$ cat src/rtl/chess_pkg.sv
// +--------------------------------------------------------------------------+
// | chess_pkg : shared encodings and square helper for move entry control    |
// | Rev 1.0                                                                  |
// +--------------------------------------------------------------------------+
`default_nettype none

package chess_pkg;

  localparam int SQ_W      = 6;
  localparam int COORD_MAX = 7;

  typedef enum logic [1:0] {
    ST_FROM = 2'b00,
    ST_TO   = 2'b01,
    ST_REQ  = 2'b10
  } state_e;

  function automatic logic [SQ_W-1:0] make_sq(input logic [2:0] rank, input logic [2:0] file);
    return {rank, file};
  endfunction

endpackage

`default_nettype wire

$ cat src/rtl/sec_tick_gen.sv
// +--------------------------------------------------------------------------+
// | sec_tick_gen : free-running prescaler, one-cycle tick every CLK_HZ clocks |
// | Rev 1.0                                                                  |
// +--------------------------------------------------------------------------+
`default_nettype none

module sec_tick_gen #(
  parameter int CLK_HZ = 50_000_000
) (
  input  logic clk,
  input  logic reset,
  input  logic en,
  output logic tick
);

  localparam int CW = (CLK_HZ > 1) ? $clog2(CLK_HZ) : 1;
  localparam logic [CW-1:0] C_LAST = CW'(CLK_HZ - 1);

  logic [CW-1:0] cnt_q;

  assign tick = en && (cnt_q == C_LAST);

  always_ff @(posedge clk) begin
    if (reset) begin
      cnt_q <= '0;
    end else if (en) begin
      cnt_q <= (cnt_q == C_LAST) ? '0 : cnt_q + 1'b1;
    end
  end

endmodule

`default_nettype wire

$ cat src/rtl/move_entry_ctrl.sv
// +--------------------------------------------------------------------------+
// | move_entry_ctrl : FROM/TO digit entry, move req/ack handshake, turn owner |
// | Optional per-turn countdown built when TURN_TIMER_EN is defined.         |
// | Rev 1.0                                                                  |
// +--------------------------------------------------------------------------+
`default_nettype none

module move_entry_ctrl
  import chess_pkg::*;
#(
  parameter int CLK_HZ       = 50_000_000,
  parameter int TURN_SECONDS = 60
) (
  input  logic            clk,
  input  logic            reset,
  input  logic [3:0]      digit1,
  input  logic [3:0]      digit2,
  input  logic            verify,
  input  logic            cancel,
  input  logic            move_ack,
  input  logic            move_nack,
  output logic            move_req,
  output logic [SQ_W-1:0] from_sq,
  output logic [SQ_W-1:0] to_sq,
  output logic            player,
  output logic [1:0]      state_code,
  output logic            err,
  output logic            turn_timeout,
  output logic [7:0]      time_left
);

  state_e          state_q;
  logic            move_req_q;
  logic            player_q;
  logic            err_q;
  logic [SQ_W-1:0] from_q;
  logic [SQ_W-1:0] to_q;

  logic            w_legal;
  logic [SQ_W-1:0] w_sq;
  logic            w_expire;

  assign w_legal = (digit1 <= 4'(COORD_MAX)) && (digit2 <= 4'(COORD_MAX));
  assign w_sq    = make_sq(digit2[2:0], digit1[2:0]);

`ifdef TURN_TIMER_EN
  localparam logic [7:0] C_TURN = 8'(TURN_SECONDS);

  logic       w_tick;
  logic       w_run;
  logic       w_pres_clr;
  logic [7:0] time_q;
  logic       timeout_q;

  assign w_run      = (state_q != ST_REQ);
  assign w_expire   = w_tick && w_run && (time_q == 8'd1);
  assign w_pres_clr = reset || w_expire || ((state_q == ST_REQ) && move_ack);

  sec_tick_gen #(
    .CLK_HZ(CLK_HZ)
  ) u_tick (
    .clk  (clk),
    .reset(w_pres_clr),
    .en   (w_run),
    .tick (w_tick)
  );

  // Expiry shows 0 for the timeout cycle, then reloads for the new player.
  always_ff @(posedge clk) begin
    timeout_q <= 1'b0;
    if (reset) begin
      time_q <= C_TURN;
    end else if ((state_q == ST_REQ) && move_ack) begin
      time_q <= C_TURN;
    end else if (timeout_q) begin
      time_q <= C_TURN;
    end else if (w_expire) begin
      time_q    <= 8'd0;
      timeout_q <= 1'b1;
    end else if (w_tick && w_run && (time_q != 8'd0)) begin
      time_q <= time_q - 8'd1;
    end
  end

  assign turn_timeout = timeout_q;
  assign time_left    = time_q;
`else
  logic w_unused_cfg;
  assign w_unused_cfg = ^{32'(CLK_HZ), 32'(TURN_SECONDS)};
  assign w_expire     = 1'b0;
  assign turn_timeout = 1'b0;
  assign time_left    = 8'd0;
`endif

  always_ff @(posedge clk) begin
    if (reset) begin
      state_q    <= ST_FROM;
      move_req_q <= 1'b0;
      player_q   <= 1'b0;
      err_q      <= 1'b0;
      from_q     <= '0;
      to_q       <= '0;
    end else begin
      err_q <= 1'b0;
      if (w_expire) begin
        player_q <= ~player_q;
        state_q  <= ST_FROM;
      end else begin
        case (state_q)
          ST_FROM: begin
            if (verify) begin
              if (w_legal) begin
                from_q  <= w_sq;
                state_q <= ST_TO;
              end else begin
                err_q <= 1'b1;
              end
            end
          end
          ST_TO: begin
            if (cancel) begin
              state_q <= ST_FROM;
            end else if (verify) begin
              if (w_legal && (w_sq != from_q)) begin
                to_q       <= w_sq;
                move_req_q <= 1'b1;
                state_q    <= ST_REQ;
              end else begin
                err_q <= 1'b1;
              end
            end
          end
          ST_REQ: begin
            if (move_ack) begin
              move_req_q <= 1'b0;
              player_q   <= ~player_q;
              state_q    <= ST_FROM;
            end else if (move_nack) begin
              move_req_q <= 1'b0;
              err_q      <= 1'b1;
              state_q    <= ST_FROM;
            end
          end
          default: state_q <= ST_FROM;
        endcase
      end
    end
  end

  assign move_req   = move_req_q;
  assign from_sq    = from_q;
  assign to_sq      = to_q;
  assign player     = player_q;
  assign state_code = state_q;
  assign err        = err_q;

endmodule

`default_nettype wire
$ cat config.mk
export PLATFORM = asap7
export DESIGN_NAME = move_entry_ctrl
export DESIGN_NICKNAME = d
export VERILOG_FILES = /design/src/rtl/chess_pkg.sv /design/src/rtl/sec_tick_gen.sv /design/src/rtl/move_entry_ctrl.sv
export SDC_FILE = /design/constraint.sdc
export NUM_CORES = 1
export LEC_CHECK = 0
export ABC_AREA = 1
export ABC_CLOCK_PERIOD_IN_PS = 290
export BUFFER_PORTS_ARGS = -buffer_cell BUFx2_ASAP7_75t_R
export CAP_MARGIN = 10
export CORE_ASPECT_RATIO = 0.6
export CORE_MARGIN = 2
export CORE_UTILIZATION = 46
export CORNER = WC
export CTS_CLUSTER_DIAMETER = 10
export DETAILED_ROUTE_END_ITERATION = 16
export PLACE_DENSITY = 0.88
export SLEW_MARGIN = 5
export SYNTH_ARGS = -nofsm -noshare
export SYNTH_HDL_FRONTEND = slang
export SYNTH_SLANG_ARGS = --single-unit
export TNS_END_PERCENT = 20
$ cat constraint.sdc
# times in ps, capacitances in fF
create_clock -name clk -period 290 [get_ports clk]
set_input_delay 29 -clock clk [delete_from_list [all_inputs] [get_ports clk]]
set_output_delay 29 -clock clk [all_outputs]
set_load 10 [all_outputs]
==> results.cfg <==
[placed_design]
dp_hpwl_um = 283
gp_congestion = 0.514
dp.cells = 198
preCtsSetupSlack_ps = -21.4
port_buffers = 30

[finish]
finalNonFillerCells = 205
drive_gt1_frac = 0.520
post-route-util = 0.720
n_fill_cell = 140
areaGrowthSynthToFinish_pct = 40.9
final_nets = 190
n_antenna_cell = 0

[floorplan]
die_height_um = 8.43
coreArea_sq_um = 29.5
rows = 15
die_width_um = 11.4
ios = 40
start_util = 0.511
die-area_sq_um = 96.1

[pwr]
max-vdd-ir-drop_mv = 1.58
total_power_uw = 127
power_density_nw_per_um2 = 5980
p_leak_uw = 0.323

[setup_path]
endpoint = to_sq[2]
startpoint_type = flip-flop
critPathMaxFanout = 6
r2r_start = from_sq[3]
worstPathRequired_ps = 334
rr_worst_depth = 7
cp-end-kind = flip-flop
arrival_ps = 361
crit_path_start = from_sq[3]
r2r_slack_ps = -27
r2r-end = to_sq[2]
crit_type = reg2reg

[route]
avgViaCountPerCell = 5.41
drtIter0Drc = 7
route.vias.total = 1109
wl_um = 342
drc = 0
drtPass1Iterations = 2
ant_nets = 0
wire_per_inst_um = 1.67

[sta]
final-hold-violation-count = 0
grt_setup_unrepaired = yes
tightest_slew_ps = 89.7
report.final.slew_viol_count = 0
finalWorstSetupSlack_ps = -27.1
fin_crit_sh = 1.09
clock.fmax_mhz = 3150
finalSetupViolCount = 12
fin_skew_ps = 5.65
period_minus_slack_ps = 317
max_slew_margin = 0.720
tns_ps = -251

[logic_synthesis]
synth.distinct_cells = 26
synth_comb_area_leader = compound AO/OA/AOI/OAI gates
synth_xor_area_frac = 0.0890
synthTopCellsByArea = DFFHQNx1 33%, OA21x2 8.8%, AOI21x1 7.7%
synth_top_cell_by_area = DFFHQNx1
syn_inst = 120
avgSynthCellArea_sq_um = 0.126
synth_compound_area_frac = 0.247
yosysWarnings = 1
ys_seq_area_frac = 0.329
synth_fa_ha_area_frac = 0
synth-simple-area-share = 0.178
synth-seq-cells = 17
synth_top_area_frac = 0.329
syn_area_sq_um = 15.1

[run_status]
violations = setup timing
status = complete, but fails checks

[grt]
grt_overflow = 0
grtUsageTotal = 0.0443
grt_max_degree = 10
grt_pass1_wl_um = 525
grt_pass1_vias = 1089

[clocking]
cts_max_path_buffers = 2
cts.sink_count = 17
numCtsBuffers = 3
cts-root-buf = BUFx2
tritoncts = built
hold_buffers = 0
clock_latency_ps = 66
clk_pin_slew_worst_paths_ps = 47
cts.htree.levels = 1

[run]
max_cap_violations = 0

[min_path]
holdCritPathClass = in2reg
-- Yosys cell counts (all sizes together) --
master / n
TIELO: 1
OR2: 1
OA21: 13
NAND2: 4
AND2: 2
NAND3: 6
XOR2: 4
INV: 24
OAI21: 8
XNOR2: 4
OR3: 1
AND3: 3
NOR2: 6
BUF: 12
DFFHQN: 17
AO32: 1
AOI21: 10
OR4: 1
AO21: 2
-- critical path, cell delays in order (launching register included) --
cell	delay, ps
DFFHQNx1	93
XOR2x2	52
NAND2x2	22
NOR2x1	20
AOI21x1	31
BUFx6f	41
NAND3x1	17
AOI21x1	19
-- worst min path at each step --
stage	endpoint	slack [ps]	startpoint	cells after the start
2_1_floorplan	to_sq[0]	46	digit1[0]	2
3_3_place_gp	state_code[0]	82	verify	4
3_5_place_dp	state_code[0]	84	verify	4
4_1_cts	state_code[0]	5	verify	4
5_1_grt	state_code[0]	0.3	verify	4
6_report	state_code[0]	5	verify	4
-- metrics by stage --
stage	instance area [sq um]	hold WS, ps
global route	21.2	0.329
global placement	19.4	82.3
CTS	20.5	4.62
finish	21.2	5.29
detailed placement	19.4	84.4
floorplan	15.6	45.8
-- cells by family after synthesis --
| kind of cell | Yosys count |
|---|---|
| flops | 17 |
| buf+inv | 36 |
| xor+xnor | 8 |
| simple gates | 24 |
| other cells | 1 |
| compound gates | 34 |
-- state kept, by name (all words and copies together) (netlist names) --
register	flops
err	1
state_code	2
from_sq	6
to_sq	6
move_req	1
player	1
-- cell usage in the layout, fill, tap and decap left out, types with 3 or more instances in the layout --
| cell type | instances |
|---|---|
| INVx2 | 3 |
| NAND3x1 | 6 |
| XOR2x2 | 4 |
| BUFx6f | 12 |
| INVx1 | 16 |
| BUFx3 | 11 |
| TIELOx1 | 9 |
| XNOR2x1 | 4 |
| DFFHQNx1 | 17 |
| BUFx2 | 34 |
| AOI21x1 | 10 |
| NOR2x1 | 5 |
| OA21x2 | 13 |
| OAI21x1 | 8 |
-- timing repair --
action                                  in CTS  in global routing
pin swaps                                    4                  6
endpoints found under the setup margin      24                 21
setup buffers                                1                  2
gates resized for setup                     30                 19
-- layer usage --
metal  wire length [um]  global-route usage
M4                   42              0.0304
M6                    0                   0
M5                   23              0.0152
M7                    0                   0
M3                  152              0.0840
M2                  123              0.0875
-- cell type report --
class | count | area, sq um | area share
Tie cell | 9 | 0.394 | 0.0185
Multi-Input combinational cell | 66 | 7.96 | 0.375
Sequential cell | 17 | 4.96 | 0.233
Inverter | 24 | 1.34 | 0.0631
Timing Repair Buffer | 55 | 5.42 | 0.255
Tap cell | 30 | 0.875 | 0.0412
Clock buffer | 4 | 0.292 | 0.0137
-- where the power goes --
part | leakage (uW) | internal [uW] | switching [uW]
logic | 0.275 | 17.0 | 24.8
clock network | 0.00377 | 10.9 | 16.9
registers | 0.0439 | 56.1 | 0.925
(Power assumes the default switching activity.)
